[config.mk]
export PLATFORM = asap7
export DESIGN_NAME = pipeline_ctrl_flat
export DESIGN_NICKNAME = d
export VERILOG_FILES = /design/src/rtl/pipeline_ctrl_pkg.sv /design/src/rtl/pipeline_ctrl_if.sv /design/src/rtl/pipeline_ctrl_sat_counter.sv /design/src/rtl/pipeline_ctrl.sv /design/src/flat_wrapper.sv
export SDC_FILE = /design/constraint.sdc
export NUM_CORES = 1
export LEC_CHECK = 0
export BUFFER_PORTS_ARGS = -buffer_cell BUFx2_ASAP7_75t_R
export CAP_MARGIN = 20
export CORE_MARGIN = 0.75
export CORE_UTILIZATION = 40
export CORNER = WC
export DETAILED_ROUTE_END_ITERATION = 7
export MAX_ROUTING_LAYER = M5
export PLACE_DENSITY = 0.72
export SYNTH_ARGS = -nofsm -noshare
export SYNTH_HDL_FRONTEND = slang
export SYNTH_SLANG_ARGS = --single-unit
[constraint.sdc]
# times in ps, capacitances in fF
create_clock -name clk -period 576 [get_ports clk]
set_input_delay 115.2 -clock clk [delete_from_list [all_inputs] [get_ports clk]]
set_output_delay 115.2 -clock clk [all_outputs]
set_load 0.5 [all_outputs]
[src/rtl/pipeline_ctrl_pkg.sv]
// Shared pipeline constants: FSM encoding, default sizes and the
// per-cycle pipeline-register control word with its canned values.
package pipeline_ctrl_pkg;

  localparam int CNT_W_DEF       = 16;
  localparam int MEM_TIMEOUT_DEF = 63;

  typedef enum logic {
    RUN      = 1'b0,
    MEM_WAIT = 1'b1
  } state_e;

  typedef struct packed {
    logic pc_en;
    logic ifid_en;
    logic idex_en;
    logic exmem_en;
    logic memwb_en;
    logic ifid_flush;
    logic idex_flush;
  } ctl_t;

  // Freeze keeps PC/IFID, pushes a bubble into IDEX and lets the back end drain.
  localparam ctl_t CTL_HOLD   = '{1'b0, 1'b0, 1'b0, 1'b0, 1'b0, 1'b0, 1'b0};
  localparam ctl_t CTL_RESET  = '{1'b0, 1'b0, 1'b0, 1'b0, 1'b0, 1'b1, 1'b1};
  localparam ctl_t CTL_RUN    = '{1'b1, 1'b1, 1'b1, 1'b1, 1'b1, 1'b0, 1'b0};
  localparam ctl_t CTL_BRANCH = '{1'b1, 1'b1, 1'b1, 1'b1, 1'b1, 1'b1, 1'b1};
  localparam ctl_t CTL_FREEZE = '{1'b0, 1'b0, 1'b1, 1'b1, 1'b1, 1'b0, 1'b1};

endpackage

[src/rtl/pipeline_ctrl_if.sv]
// Hazard/memory status into the controller and register controls plus
// status counters back out to the datapath.
interface pipeline_ctrl_if #(
  parameter int CNT_W = 16
) ();

  logic             freez;
  logic             branch_taken;
  logic             mem_req;
  logic             mem_ready;
  logic             clr_cnt;
  logic             pc_en;
  logic             ifid_en;
  logic             idex_en;
  logic             exmem_en;
  logic             memwb_en;
  logic             ifid_flush;
  logic             idex_flush;
  logic             mem_err;
  logic [CNT_W-1:0] stall_cycles;
  logic [CNT_W-1:0] flush_count;

  modport master (
    output freez, branch_taken, mem_req, mem_ready, clr_cnt,
    input  pc_en, ifid_en, idex_en, exmem_en, memwb_en,
    input  ifid_flush, idex_flush, mem_err, stall_cycles, flush_count
  );

  modport slave (
    input  freez, branch_taken, mem_req, mem_ready, clr_cnt,
    output pc_en, ifid_en, idex_en, exmem_en, memwb_en,
    output ifid_flush, idex_flush, mem_err, stall_cycles, flush_count
  );

endinterface

[src/rtl/pipeline_ctrl_sat_counter.sv]
// Saturating up-counter with synchronous clear; clear wins over increment.
module sat_counter #(
  parameter int W = 16
) (
  input  logic         clk,
  input  logic         clr_i,
  input  logic         inc_i,
  output logic [W-1:0] cnt_o
);

  logic [W-1:0] cnt_q;

  // NOTE: sequential state is assigned with <= so every flop samples pre-edge values.
  always_ff @(posedge clk) begin
    if (clr_i) begin
      cnt_q <= '0;
    end else if (inc_i && (cnt_q != '1)) begin
      cnt_q <= cnt_q + 1'b1;
    end
  end

  assign cnt_o = cnt_q;

endmodule

[src/rtl/pipeline_ctrl.sv]
// Pipeline stall/flush controller: memory-wait FSM with timeout abort,
// branch/hazard decode of register enables, and stall/flush counters.
module pipeline_ctrl
  import pipeline_ctrl_pkg::*;
#(
  parameter int CNT_W       = CNT_W_DEF,
  parameter int MEM_TIMEOUT = MEM_TIMEOUT_DEF
) (
  input  logic            clk,
  input  logic            rst,
  pipeline_ctrl_if.slave  bus
);

  localparam logic [7:0] WCNT_LAST = 8'(MEM_TIMEOUT - 1);

  state_e           state_q, state_d;
  logic [7:0]       wcnt_q, wcnt_d;
  logic             mem_err_q, mem_err_d;
  logic             advance;
  ctl_t             ctl;
  logic [CNT_W-1:0] stall_cnt, flush_cnt;

  always_ff @(posedge clk) begin
    if (rst) begin
      state_q   <= RUN;
      wcnt_q    <= '0;
      mem_err_q <= 1'b0;
    end else begin
      state_q   <= state_d;
      wcnt_q    <= wcnt_d;
      mem_err_q <= mem_err_d;
    end
  end

  // NOTE: every always_comb output gets a default first so no path infers a latch.
  always_comb begin
    state_d   = state_q;
    wcnt_d    = wcnt_q;
    mem_err_d = mem_err_q;
    advance   = 1'b0;
    ctl       = CTL_HOLD;

    unique case (state_q)
      RUN: begin
        if (bus.mem_req && !bus.mem_ready) begin
          state_d = MEM_WAIT;
          wcnt_d  = '0;
        end else begin
          advance = 1'b1;
        end
      end
      MEM_WAIT: begin
        if (bus.mem_ready) begin
          state_d = RUN;
          advance = 1'b1;
        end else if (wcnt_q == WCNT_LAST) begin
          // Access abandoned: flag it and let the pipeline move on.
          state_d   = RUN;
          mem_err_d = 1'b1;
          advance   = 1'b1;
        end else begin
          wcnt_d = wcnt_q + 8'd1;
        end
      end
      default: state_d = RUN;
    endcase

    if (advance) begin
      if (bus.branch_taken)  ctl = CTL_BRANCH;
      else if (bus.freez)    ctl = CTL_FREEZE;
      else                   ctl = CTL_RUN;
    end

    if (rst) ctl = CTL_RESET;
  end

  sat_counter #(.W(CNT_W)) u_stall_cnt (
    .clk   (clk),
    .clr_i (rst | bus.clr_cnt),
    .inc_i (~ctl.pc_en),
    .cnt_o (stall_cnt)
  );

  sat_counter #(.W(CNT_W)) u_flush_cnt (
    .clk   (clk),
    .clr_i (rst | bus.clr_cnt),
    .inc_i (ctl.ifid_flush),
    .cnt_o (flush_cnt)
  );

  assign bus.pc_en        = ctl.pc_en;
  assign bus.ifid_en      = ctl.ifid_en;
  assign bus.idex_en      = ctl.idex_en;
  assign bus.exmem_en     = ctl.exmem_en;
  assign bus.memwb_en     = ctl.memwb_en;
  assign bus.ifid_flush   = ctl.ifid_flush;
  assign bus.idex_flush   = ctl.idex_flush;
  assign bus.mem_err      = mem_err_q;
  assign bus.stall_cycles = stall_cnt;
  assign bus.flush_count  = flush_cnt;

endmodule
[src/flat_wrapper.sv]
// flat-port wrapper written by rule: the top's interface ports become plain ports
module pipeline_ctrl_flat import pipeline_ctrl_pkg::*;
#(
  parameter int CNT_W       = CNT_W_DEF,
  parameter int MEM_TIMEOUT = MEM_TIMEOUT_DEF
)
  (clk, rst, bus_freez, bus_branch_taken, bus_mem_req, bus_mem_ready, bus_clr_cnt, bus_pc_en, bus_ifid_en, bus_idex_en, bus_exmem_en, bus_memwb_en, bus_ifid_flush, bus_idex_flush, bus_mem_err, bus_stall_cycles, bus_flush_count);
  pipeline_ctrl_if #(.CNT_W(CNT_W)) bus_i ();
  input  logic clk;
  input  logic rst;
  input wire logic [$bits(bus_i.freez)-1:0] bus_freez;
  input wire logic [$bits(bus_i.branch_taken)-1:0] bus_branch_taken;
  input wire logic [$bits(bus_i.mem_req)-1:0] bus_mem_req;
  input wire logic [$bits(bus_i.mem_ready)-1:0] bus_mem_ready;
  input wire logic [$bits(bus_i.clr_cnt)-1:0] bus_clr_cnt;
  output wire logic [$bits(bus_i.pc_en)-1:0] bus_pc_en;
  output wire logic [$bits(bus_i.ifid_en)-1:0] bus_ifid_en;
  output wire logic [$bits(bus_i.idex_en)-1:0] bus_idex_en;
  output wire logic [$bits(bus_i.exmem_en)-1:0] bus_exmem_en;
  output wire logic [$bits(bus_i.memwb_en)-1:0] bus_memwb_en;
  output wire logic [$bits(bus_i.ifid_flush)-1:0] bus_ifid_flush;
  output wire logic [$bits(bus_i.idex_flush)-1:0] bus_idex_flush;
  output wire logic [$bits(bus_i.mem_err)-1:0] bus_mem_err;
  output wire logic [$bits(bus_i.stall_cycles)-1:0] bus_stall_cycles;
  output wire logic [$bits(bus_i.flush_count)-1:0] bus_flush_count;
  assign bus_i.freez = bus_freez;
  assign bus_i.branch_taken = bus_branch_taken;
  assign bus_i.mem_req = bus_mem_req;
  assign bus_i.mem_ready = bus_mem_ready;
  assign bus_i.clr_cnt = bus_clr_cnt;
  assign bus_pc_en = bus_i.pc_en;
  assign bus_ifid_en = bus_i.ifid_en;
  assign bus_idex_en = bus_i.idex_en;
  assign bus_exmem_en = bus_i.exmem_en;
  assign bus_memwb_en = bus_i.memwb_en;
  assign bus_ifid_flush = bus_i.ifid_flush;
  assign bus_idex_flush = bus_i.idex_flush;
  assign bus_mem_err = bus_i.mem_err;
  assign bus_stall_cycles = bus_i.stall_cycles;
  assign bus_flush_count = bus_i.flush_count;
  pipeline_ctrl #(.CNT_W(CNT_W), .MEM_TIMEOUT(MEM_TIMEOUT)) u_core (.clk(clk), .rst(rst), .bus(bus_i));
endmodule
## Yosys cells after proc, flatten, opt, wreduce, memory -nomap -nowiden

Index checks and enable logic that the tools add are counted.

- Eq/ne operators: 6
- Bitwise operators: 4
- $add $sub $neg: 3
- Reduce and logical (&&, ||, !) cells: 6
- Multiplexer cells: 16

Operator list:

| kind | number |
|---|---|
| $add 16x1->16 const B | 2 |
| $ne 16x16->1 const B | 2 |
| $mux 7 | 4 |
| $mux 8 | 3 |
| $pmux 8 s2 | 1 |
| $add 8x1->8 const B | 1 |
| $eq 8x6->1 const B | 1 |
| $mux 1 | 6 |
| $reduce_and 3->1 | 2 |
| $ne 2x2->1 const B | 2 |
| $pmux 1 s2 | 2 |
| $logic_and 1x1->1 | 3 |
| $not 1->1 | 3 |
| $ne 2x1->1 const B | 1 |
| $logic_not 1->1 | 1 |
| $or 1x1->1 | 1 |

- Output and inout bits: 40
- Register bits: 42
- Word-level logic and storage cells: 40

## Logic depth before layout (Yosys ltp)

Gate-level depths: netlist (run 1).

- Word-level depth: 8
- Gate-level depth with buffers: 8

## By module

A second synthesis (run 1) with hierarchy kept.

- Cells, all modules: 269
- Area total of the unflattened synthesis: 35.648 um2

By module, submodules not included:

| module | times used | sequential area each (um2) | area each (um2) | cells each |
|---|---|---|---|---|
| sat_counter | 2 | 4.666 | 13.137 | 95 |
| pipeline_ctrl | 1 | 2.916 | 9.375 | 79 |

## Worst setup path before layout (run 1)

No wires, ideal clock.

- Path kind: flip-flop to output port
- From: register u_core.wcnt_q[4]
- To: output port bus_pc_en
- Arrival time: 372.2 ps
- Setup slack: 88.6 ps
- Data required time: 460.8 ps
- Cell stages (with the launch flop): 7
- Path through: DFFHQNx1 OR4x1 OR3x1 AO211x2 INVx4 BUFx6f BUFx2

- Cells in the longest elaborated chain, start to end: 6

RTL lines:

| what | line | text |
|---|---|---|
| start: declaration | pipeline_ctrl.sv:17 | `logic [7:0] wcnt_q, wcnt_d;` |
| start signal: assignment | pipeline_ctrl.sv:30 | `wcnt_q <= wcnt_d;` |
| $eq 8x6->1 | pipeline_ctrl.sv:56 | `end else if (wcnt_q == WCNT_LAST) begin` |
| $mux 1 | pipeline_ctrl.sv:56 |  |
| $mux 1 | pipeline_ctrl.sv:53 | `if (bus.mem_ready) begin` |
| $pmux 1 s2 | pipeline_ctrl.sv:43 | `unique case (state_q)` |
| $mux 7 | pipeline_ctrl.sv:68 | `if (advance) begin` |
| $mux 7 | pipeline_ctrl.sv:74 | `if (rst) ctl = CTL_RESET;` |
| end: declaration | flat_wrapper.sv:16 | `output wire logic [$bits(bus_i.pc_en)-1:0] bus_pc_en;` |

Every way passes these cells.

## Worst setup path after layout (run 1)

- From: register u_core.wcnt_q[3]
- To: output port bus_ifid_en

- Cells in the longest elaborated chain, start to end: 6

RTL lines:

| what | line | text |
|---|---|---|
| $eq 8x6->1 | pipeline_ctrl.sv:56 |  |
| $mux 1 | pipeline_ctrl.sv:56 |  |
| $mux 1 | pipeline_ctrl.sv:53 |  |
| $pmux 1 s2 | pipeline_ctrl.sv:43 |  |
| $mux 7 | pipeline_ctrl.sv:68 |  |
| $mux 7 | pipeline_ctrl.sv:74 |  |
| end: declaration | flat_wrapper.sv:17 | `output wire logic [$bits(bus_i.ifid_en)-1:0] bus_ifid_en;` |

Every way passes these cells.

==> flow_summary_export.csv, run 1 <==
group,metric,value,unit
outcome,run_status,"completed",
grt,overflow,0,
clocking,clockBufferDepth,2,
placed_design,dp_hpwl,468,um
yosys,ys_seq_area_share,35.1,%
worst_setup_path,cp_top_family,"simple AND/OR/NAND/NOR gates",
drt,num_vias,2606,
sta,fmax,1800,MHz
hold_path,hold_depth,2,
sta,setup_viol,0,
die,fp.dieW,10.8,um
worst_setup_path,cp-end-kind,"primary output",
placed_design,postPlaceCellArea,38.4,um2
clocking,clk_pin_slew_worst_paths,59,ps
sta,whs,64.5,ps
grt,grt_pass1_vias,2464,
sta,tns,0,ps
grt,grt_pass1_wl,1.06,mm
pwr,finalPower,0.114,mW
drt,detail_route.first_pass.iterations,3,
finish,area_delta_synth_final,13.1,%
worst_setup_path,worst_ep_required_time,461,ps
worst_setup_path,rrSetupSlack,101,ps
worst_setup_path,cp.arrival,440,ps
clocking,clock_sinks,42,
die,ioPinCount,47,
yosys,yosysWarnings,1,
die,start_util,40.9,%
worst_setup_path,rr_endpoint,"u_core.u_flush_cnt.cnt_o[8]",
clocking,htreeDepth,2,
pwr,ir_drop,0.824,mV
finish,diodes,0,
clocking,cts_root_buf,"BUFx2",
clocking,cts-hold-fix-buffers,0,
yosys,synth_top_area_cell,"DFFHQNx1",
sta,rsz0062_at_grt,"no",
finish,nNetsFinal,331,
yosys,yosysMostFrequentCell,"DFFHQNx1",
worst_setup_path,critical_path_class,"reg2out",
die,die_area,117,um2
sta,maxSlewViolCount,0,
die,dieHeight,10.8,um
clocking,clock_latency,83,ps
pwr,cellLeakagePower,509,nW
yosys,yosysUniqueCellTypes,35,
placed_design,portBuffers,46,
sta,relSlewSlack,30.6,%
yosys,synth_area_leaders,"DFFHQNx1, AO21x1, INVx1",
drt,avgRoutedWirePerCell,1.60,um
drt,dr_wl_m4,38,um
yosys,yosys-top-cells-count,"DFFHQNx1, INVx1, AO21x1",
drt,viasPerCell,6.63,
drt,ant_nets,0,
worst_setup_path,r2r-start,"u_core.u_flush_cnt.cnt_o[12]",
clocking,numCtsBuffers,5,
worst_setup_path,startpoint_type,"flip-flop",
placed_design,place_inst,380,
sta,period_minus_slack,556,ps
drt,wl_m3,300,um
clocking,tritoncts,"built",
yosys,syn_nets,292,
grt,track_usage,8.47,%
worst_setup_path,critPathBufInv,2,
sta,tightestPinTransition,222,ps
finish,drive_above_1_share,35.4,%
drt,drcViolationCount,0,
drt,drtIter0Drc,79,
grt,grt_max_degree,20,
yosys,ys.flop_type,"DFFHQNx1",
hold_path,whs_endpoint,"u_core.state_q",
hold_path,hold_class,"in2reg",
worst_setup_path,crit_path_max_incr_delay,94,ps
worst_setup_path,cpMaxStageDelayCell,"DFFHQNx1",
sta,fin_crit_sh,96.5,%
flow_run,cap_violations,0,
yosys,ys_ff_latch,42,
finish,postLayoutCellArea,39.4,um2
yosys,syn_inst,285,
worst_setup_path,r2r_cells,5,
yosys,syn_avg_cell_area,0.122,um2
finish,fillers,475,
sta,hold_viol,0,
die,std_cell_rows,34,
worst_setup_path,cp_max_fo,18,
drt,wl,630,um
pwr,p_per_area,2880,mW/mm2
yosys,yosysTopAreaCellShare,35.1,%
sta,finalClockSkew,9.96,ps
hold_path,hold_start,"rst",
placed_design,gp_routability_congestion,0.609,
finish,fin_cells,393,
yosys,async_flop_share,0,%
worst_setup_path,cp_cell_sequence,"OR4x1 > OR3x1 > AO211x2 > INVx5 > BUFx2",
yosys,synth_area,34.9,um2
die,core-area,85.3,um2
drt,wl_m2,270,um
## cell usage in the layout (no fill, tap or decap), types with 6 or more instances in the layout
cell      synthesis  routed
NOR2x1            8       8
AND4x1            6       6
OR5x1             7       7
AND3x1           17      17
AOI21x1          12      12
AND2x2            9       9
OA211x2          10      10
NAND2x1           6       6
DFFHQNx1         42      41
OR2x2             9       9
OR4x1            14      14
OR3x1            14      14
BUFx2            18      61
INVx1            40      40
AO21x1           22      22
OA21x2            7       7
OAI21x1          14      14
## logic make-up (layout without fill, tap and decap cells)
group,Yosys count,after routing,share of synthesized area (%)
buffers and inverters,68,108,12.0
DFF,42,42,35.1
AOI/OAI and AO/OA,73,73,23.9
xor gates and xnor gates,2,2,0.920
and+or+nand+nor,100,100,28.1
## sequential cells by signal, summed over array words and instances (netlist names)
signal / count
u_core.state_q: 1
u_core.u_stall_cnt.cnt_o: 16
u_core.u_flush_cnt.cnt_o: 16
u_core.bus.mem_err: 1
u_core.wcnt_q: 8
## through the flow
stage / worst slack [ps] / utilization [%]
after floorplan: 88.6 / -
after global placement: 90.7 / 45.1
after detailed placement: 81.4 / 45.1
after CTS: 4.78 / 46.0
after global routing: 3.88 / 46.3
final: 20.4 / 46.3
## report_power, final
| group | switching (mW) | leakage (nW) | internal (mW) |
|---|---|---|---|
| Clock | 0.0226 | 8.72 | 0.0107 |
| Sequential | 0.000891 | 107 | 0.0682 |
| Combinational | 0.00674 | 393 | 0.00417 |
| Total | 0.0303 | 509 | 0.0830 |
## per-layer routing
layer,global-route usage [%],vias up,part of all wire (%)
M1,-,1066,-
M7,-,-,0
M5,2.16,0,3.2
M2,15.3,1389,43
M4,1.81,29,6.0
M3,12.5,122,48
M6,-,0,0
## final cells by class
| type | instances | area, um2 | area share, % |
|---|---|---|---|
| clock buffer | 6 | 0.481 | 1.22 |
| clock inverter | 2 | 0.146 | 0.370 |
| inverter | 44 | 2.04 | 5.18 |
| multi-input combinational | 175 | 18.4 | 46.8 |
| sequential | 42 | 12.3 | 31.1 |
| tap | 68 | 1.98 | 5.03 |
| timing repair buffer | 56 | 4.08 | 10.4 |
## how the worst max path moves through the flow
stage	startpoint	endpoint	slack, ps	cells after the start
global route	u_core.wcnt_q[3]	bus_pc_en	4	5
CTS	u_core.wcnt_q[2]	bus_pc_en	5	5
global placement	bus_mem_req	u_core.u_flush_cnt.cnt_o[8]	91	8
detailed placement	bus_mem_req	u_core.u_flush_cnt.cnt_o[8]	81	8
floorplan	u_core.wcnt_q[4]	bus_pc_en	89	6
finish	u_core.wcnt_q[3]	bus_ifid_en	20	5
## timing repair
action | CTS | global route
setup buffers | 3 | 2
setup endpoints to repair | 2 | 3
resized for setup | 0 | 2
gates cloned | 0 | 0
(Power assumes the default switching activity.)
==> run 2, diff against run 1 <==
Clock period 576 ps to 665 ps, I/O delays scaled along.
==> flow_summary_export.csv, run 2 (synthesis results as in run 1) <==
group,metric,value,unit
drt,num_vias,2530,
sta,rsz0062_at_grt,"no",
grt,busiest_layer,"M2",
outcome,run_status,"completed",
drt,drcViolationCount,0,
pwr,finalPower,0.102,mW
sta,maxSlewViolCount,0,
pwr,combPwrFrac,9.1,%
clocking,numCtsBuffers,5,
die,die_area,117,um2
die,dieHeight,10.8,um
clocking,clk_pin_slew_worst_paths,59,ps
sta,setup_viol,0,
grt,track_usage,8.36,%
clocking,cts-hold-fix-buffers,0,
worst_setup_path,worst_ep_required_time,532,ps
finish,area_delta_synth_final,11.9,%
sta,tightestPinTransition,208,ps
pwr,cellLeakagePower,501,nW
sta,finalWorstSetupSlack,48.6,ps
grt,m4_usage,2.14,%
finish,final_cell_mix,"BUFx2, DFFHQNx1, INVx1",
grt,grt_pass1_vias,2367,
hold_path,hold_class,"reg2reg",
worst_setup_path,cp-end-kind,"primary output",
worst_setup_path,cp.arrival,483,ps
grt,gr-usage-m2,15.3,%
sta,hold_viol,0,
worst_setup_path,cpMaxStageDelayCell,"DFFHQNx1",
worst_setup_path,cp_cell_sequence,"OR4x1 > OR3x1 > AO211x2 > INVx4 > BUFx2",
finish,nNetsFinal,324,
grt,grt_use_m3,12.1,%
pwr,power_switching,0.0249,mW
pwr,ir_drop,0.796,mV
sta,relSlewSlack,34.9,%
drt,drtIter0Drc,86,
finish,diodes,0,
worst_setup_path,critical_path_class,"reg2out",
finish,utilization,45.8,%
drt,wl,613,um
die,std_cell_rows,34,
clocking,ctsResizeCount,0,
finish,drive_above_1_share,33.6,%
pwr,p_per_area,2610,mW/mm2
sta,tns,0,ps
grt,grt_max_degree,29,
drt,detail_route.first_pass.iterations,4,
worst_setup_path,startpoint_type,"flip-flop",
pwr,power.share.sequential,58.8,%
grt,grt_pass1_wl,1.04,mm
clocking,htreeDepth,2,
die,core-area,85.3,um2
pwr,power_frac_clock,32.0,%
placed_design,postPlaceCellArea,38.3,um2
finish,postLayoutCellArea,39.0,um2
pwr,intPower,0.0766,mW
clocking,clock_latency,82,ps
flow_run,cap_violations,0,
die,ioPinCount,47,
placed_design,portBuffers,46,
drt,avgRoutedWirePerCell,1.59,um
finish,final_common_cell,"BUFx2",
sta,fin_crit_sh,92.7,%
clocking,clockBufferDepth,2,
clocking,tritoncts,"built",
clocking,cts_setup_buffers,0,
worst_setup_path,cp_max_fo,28,
worst_setup_path,crit_path_max_incr_delay,113,ps
die,fp.dieW,10.8,um
placed_design,dp_hpwl,459,um
worst_setup_path,cp_top_family,"simple AND/OR/NAND/NOR gates",
sta,period_minus_slack,616,ps
clocking,clock_sinks,42,
worst_setup_path,critPathBufInv,2,
grt,overflow,0,
drt,viasPerCell,6.55,
pwr,p_sw_share,24.4,%
die,start_util,40.9,%
drt,ant_nets,0,
sta,fmax,1620,MHz
placed_design,pre_cts_ws,125,ps
placed_design,gp_routability_congestion,0.575,
clocking,cts_root_buf,"BUFx2",
sta,finalClockSkew,10.1,ps
-- run 2: worst reg2reg max path, stage delays in order (launching register included) --
cell and delay [ps]:
DFFHQNx1 136, AO21x1 83, AOI221x1 60, INVx3 23, BUFx2 72, AND5x1 78, AO21x1 26
-- run 2: per-stage QoR --
step | std cells | hold slack [ps]
2_1_floorplan | 285 | 80.2
3_3_place_gp | 378 | 83.7
3_5_place_dp | 378 | 86.6
4_1_cts | 386 | 83.3
5_1_grt | 386 | 79.8
6_report | 386 | 84.4
-- run 2: layout make-up --
type                    instances  area (um2)
multi-input cells             175        18.4
fillers                       462        46.2
repair buffers                 49        3.57
well taps                      68        1.98
flip-flops and latches         42        12.2
clock buffers                   8       0.758
inverters                      44        2.03
-- run 2: final timing paths --
path,start,endpoint,slack (ps),cells after the start
min,u_core.u_stall_cnt.cnt_o[15],u_core.u_stall_cnt.cnt_o[15],84,1
max reg2reg,u_core.state_q,u_core.u_flush_cnt.cnt_o[2],171,6
min reg2reg,u_core.u_stall_cnt.cnt_o[15],u_core.u_stall_cnt.cnt_o[15],84,1
max,u_core.wcnt_q[4],bus_ifid_en,49,5
-- run 2: power by group through the flow --
stage | Clock [mW] | Sequential [mW] | Combinational [mW]
global route | 0.0352 | 0.0601 | 0.00996
finish | 0.0327 | 0.0600 | 0.00931
floorplan | 0 | 0.0623 | 0.00881
detailed placement | 0 | 0.0625 | 0.00938
CTS | 0.0333 | 0.0600 | 0.00939
global placement | 0 | 0.0625 | 0.00928
-- run 2: routing by layer --
| metal | routed length [um] | up-vias |
|---|---|---|
| M1 | - | 1051 |
| M2 | 259 | 1318 |
| M3 | 286 | 133 |
| M4 | 48 | 28 |
| M5 | 18 | 0 |
| M6 | 0 | 0 |
| M7 | 0 | - |
==> run 3, diff against run 2 <==
Settings changed: BUFFER_PORTS_ARGS -buffer_cell BUFx2_ASAP7_75t_R to -buffer_cell BUFx4_ASAP7_75t_R.
==> flow_summary_export.csv, run 3 (synthesis results as in run 1) <==
group,metric,value,unit
finish,final_common_cell,"BUFx4",
drt,wl_m3,275,um
worst_setup_path,critPathCapture,"bus_pc_en",
pwr,p_per_area,2550,mW/mm2
placed_design,dp_hpwl,448,um
worst_setup_path,cp.arrival,493,ps
worst_setup_path,cp-end-kind,"primary output",
sta,period_minus_slack,626,ps
worst_setup_path,critical_path_class,"reg2out",
worst_setup_path,cp_max_fo,28,
drt,avgRoutedWirePerCell,1.54,um
pwr,power_frac_clock,31.9,%
pwr,power_switching,0.0250,mW
finish,postLayoutCellArea,40.4,um2
drt,num_vias,2536,
clocking,clock_latency,80,ps
sta,hold_viol,0,
drt,wl_m2,270,um
sta,maxSlewViolCount,0,
clocking,cts_setup_buffers,0,
grt,grt_pass1_wl,1.00,mm
finish,nNetsFinal,324,
clocking,clockBufferDepth,2,
sta,fin_crit_sh,94.2,%
outcome,run_status,"completed",
sta,finalClockSkew,9.34,ps
pwr,ir_drop,0.912,mV
drt,wl,595,um
clocking,cts_root_buf,"BUFx2",
finish,diodes,0,
worst_setup_path,critPathBufInv,2,
placed_design,gp_routability_congestion,0.596,
pwr,p_sw_share,24.3,%
sta,relSlewSlack,34.5,%
finish,fillers,452,
pwr,combPwrFrac,9.9,%
worst_setup_path,cp_cell_sequence,"OR4x1 > OR3x1 > AO211x2 > INVx4 > BUFx4",
clocking,htreeDepth,2,
finish,area_delta_synth_final,15.8,%
die,ioPinCount,47,
drt,detail_route.first_pass.iterations,2,
worst_setup_path,startpoint_type,"flip-flop",
sta,fmax,1600,MHz
placed_design,postPlaceCellArea,39.6,um2
clocking,tritoncts,"built",
finish,drive_above_1_share,33.6,%
clocking,numCtsBuffers,5,
sta,tns,0,ps
die,fp.dieW,10.8,um
clocking,clock_sinks,42,
die,die_area,117,um2
die,dieHeight,10.8,um
worst_setup_path,r2r-start,"u_core.state_q",
pwr,intPower,0.0774,mW
clocking,cts-hold-fix-buffers,0,
worst_setup_path,setup.worst_path.start,"u_core.wcnt_q[4]",
worst_setup_path,path_depth,5,
drt,drcViolationCount,0,
worst_setup_path,r2r_cells,6,
drt,viasPerCell,6.57,
drt,drtIter0Drc,44,
grt,overflow,0,
worst_setup_path,crit_path_max_incr_delay,111,ps
pwr,finalPower,0.103,mW
worst_setup_path,worst_ep_required_time,532,ps
drt,ant_nets,0,
worst_setup_path,rrSetupSlack,167,ps
sta,rsz0062_at_grt,"no",
grt,grt_pass1_vias,2301,
drt,top_layer,"M5",
clocking,clk_pin_slew_worst_paths,59,ps
worst_setup_path,cpMaxStageDelayCell,"DFFHQNx1",
pwr,power.share.sequential,58.2,%
die,std_cell_rows,34,
die,start_util,40.9,%
clocking,ctsResizeCount,0,
hold_path,hold_class,"in2reg",
flow_run,cap_violations,0,
placed_design,portBuffers,46,
sta,tightestPinTransition,210,ps
worst_setup_path,rr_endpoint,"u_core.u_flush_cnt.cnt_o[2]",
sta,setup_viol,0,
die,core-area,85.3,um2
grt,grt_max_degree,29,
worst_setup_path,cp_top_family,"simple AND/OR/NAND/NOR gates",
grt,track_usage,8.06,%
drt,dr_wl_m4,31,um
pwr,cellLeakagePower,574,nW
finish,final_cell_mix,"BUFx4, DFFHQNx1, INVx1",
hold_path,hold_start,"rst",
==> run 3: power groups by stage <==
stage / registers (mW) / clock network [mW] / logic, mW
6_report: 0.0600 / 0.0328 / 0.0102
5_1_grt: 0.0601 / 0.0353 / 0.0108
4_1_cts: 0.0600 / 0.0333 / 0.0103
3_5_place_dp: 0.0625 / 0 / 0.0103
3_3_place_gp: 0.0626 / 0 / 0.0102
2_1_floorplan: 0.0623 / 0 / 0.00881
==> run 3: through the flow <==
step	setup slack [ps]	util (%)	hold WS (ps)	std cells
floorplan	147	-	80.2	285
global placement	118	46.5	83.2	378
detailed placement	112	46.5	85.9	378
CTS	33.1	47.3	76.5	386
global route	18.0	47.3	70.6	386
finish	38.7	47.3	77.4	386
==> run 3: cell type report <==
cell class,count,area [um2],area share (%)
well taps,68,1.98,4.91
repair buffers,49,4.91,12.2
multi-input cells,175,18.4,45.7
inverters,44,2.03,5.02
clock buffers,8,0.758,1.88
flip-flops and latches,42,12.2,30.3
==> run 3: worst min-delay path by stage <==
stage / endpoint / cells past startpoint
2_1_floorplan: u_core.u_flush_cnt.cnt_o[15] / 1
3_3_place_gp: u_core.u_stall_cnt.cnt_o[15] / 1
3_5_place_dp: u_core.u_stall_cnt.cnt_o[15] / 1
4_1_cts: u_core.state_q / 2
5_1_grt: u_core.state_q / 2
6_report: u_core.state_q / 2
==> run 3: layer usage <==
layer	global-route usage (%)	vias up
M6	-	0
M2	15.2	1340
M7	-	-
M3	11.4	113
M1	-	1051
M4	1.77	32
M5	1.95	0
==> run 3: worst reg2reg max path, delay by kind of cell, from the launching register on <==
family	cells	stage delay (ps)
AO/OA/AOI/OAI	3	172
buffers and inverters	2	97
flip-flops	1	136
AND/OR/NAND/NOR	1	76
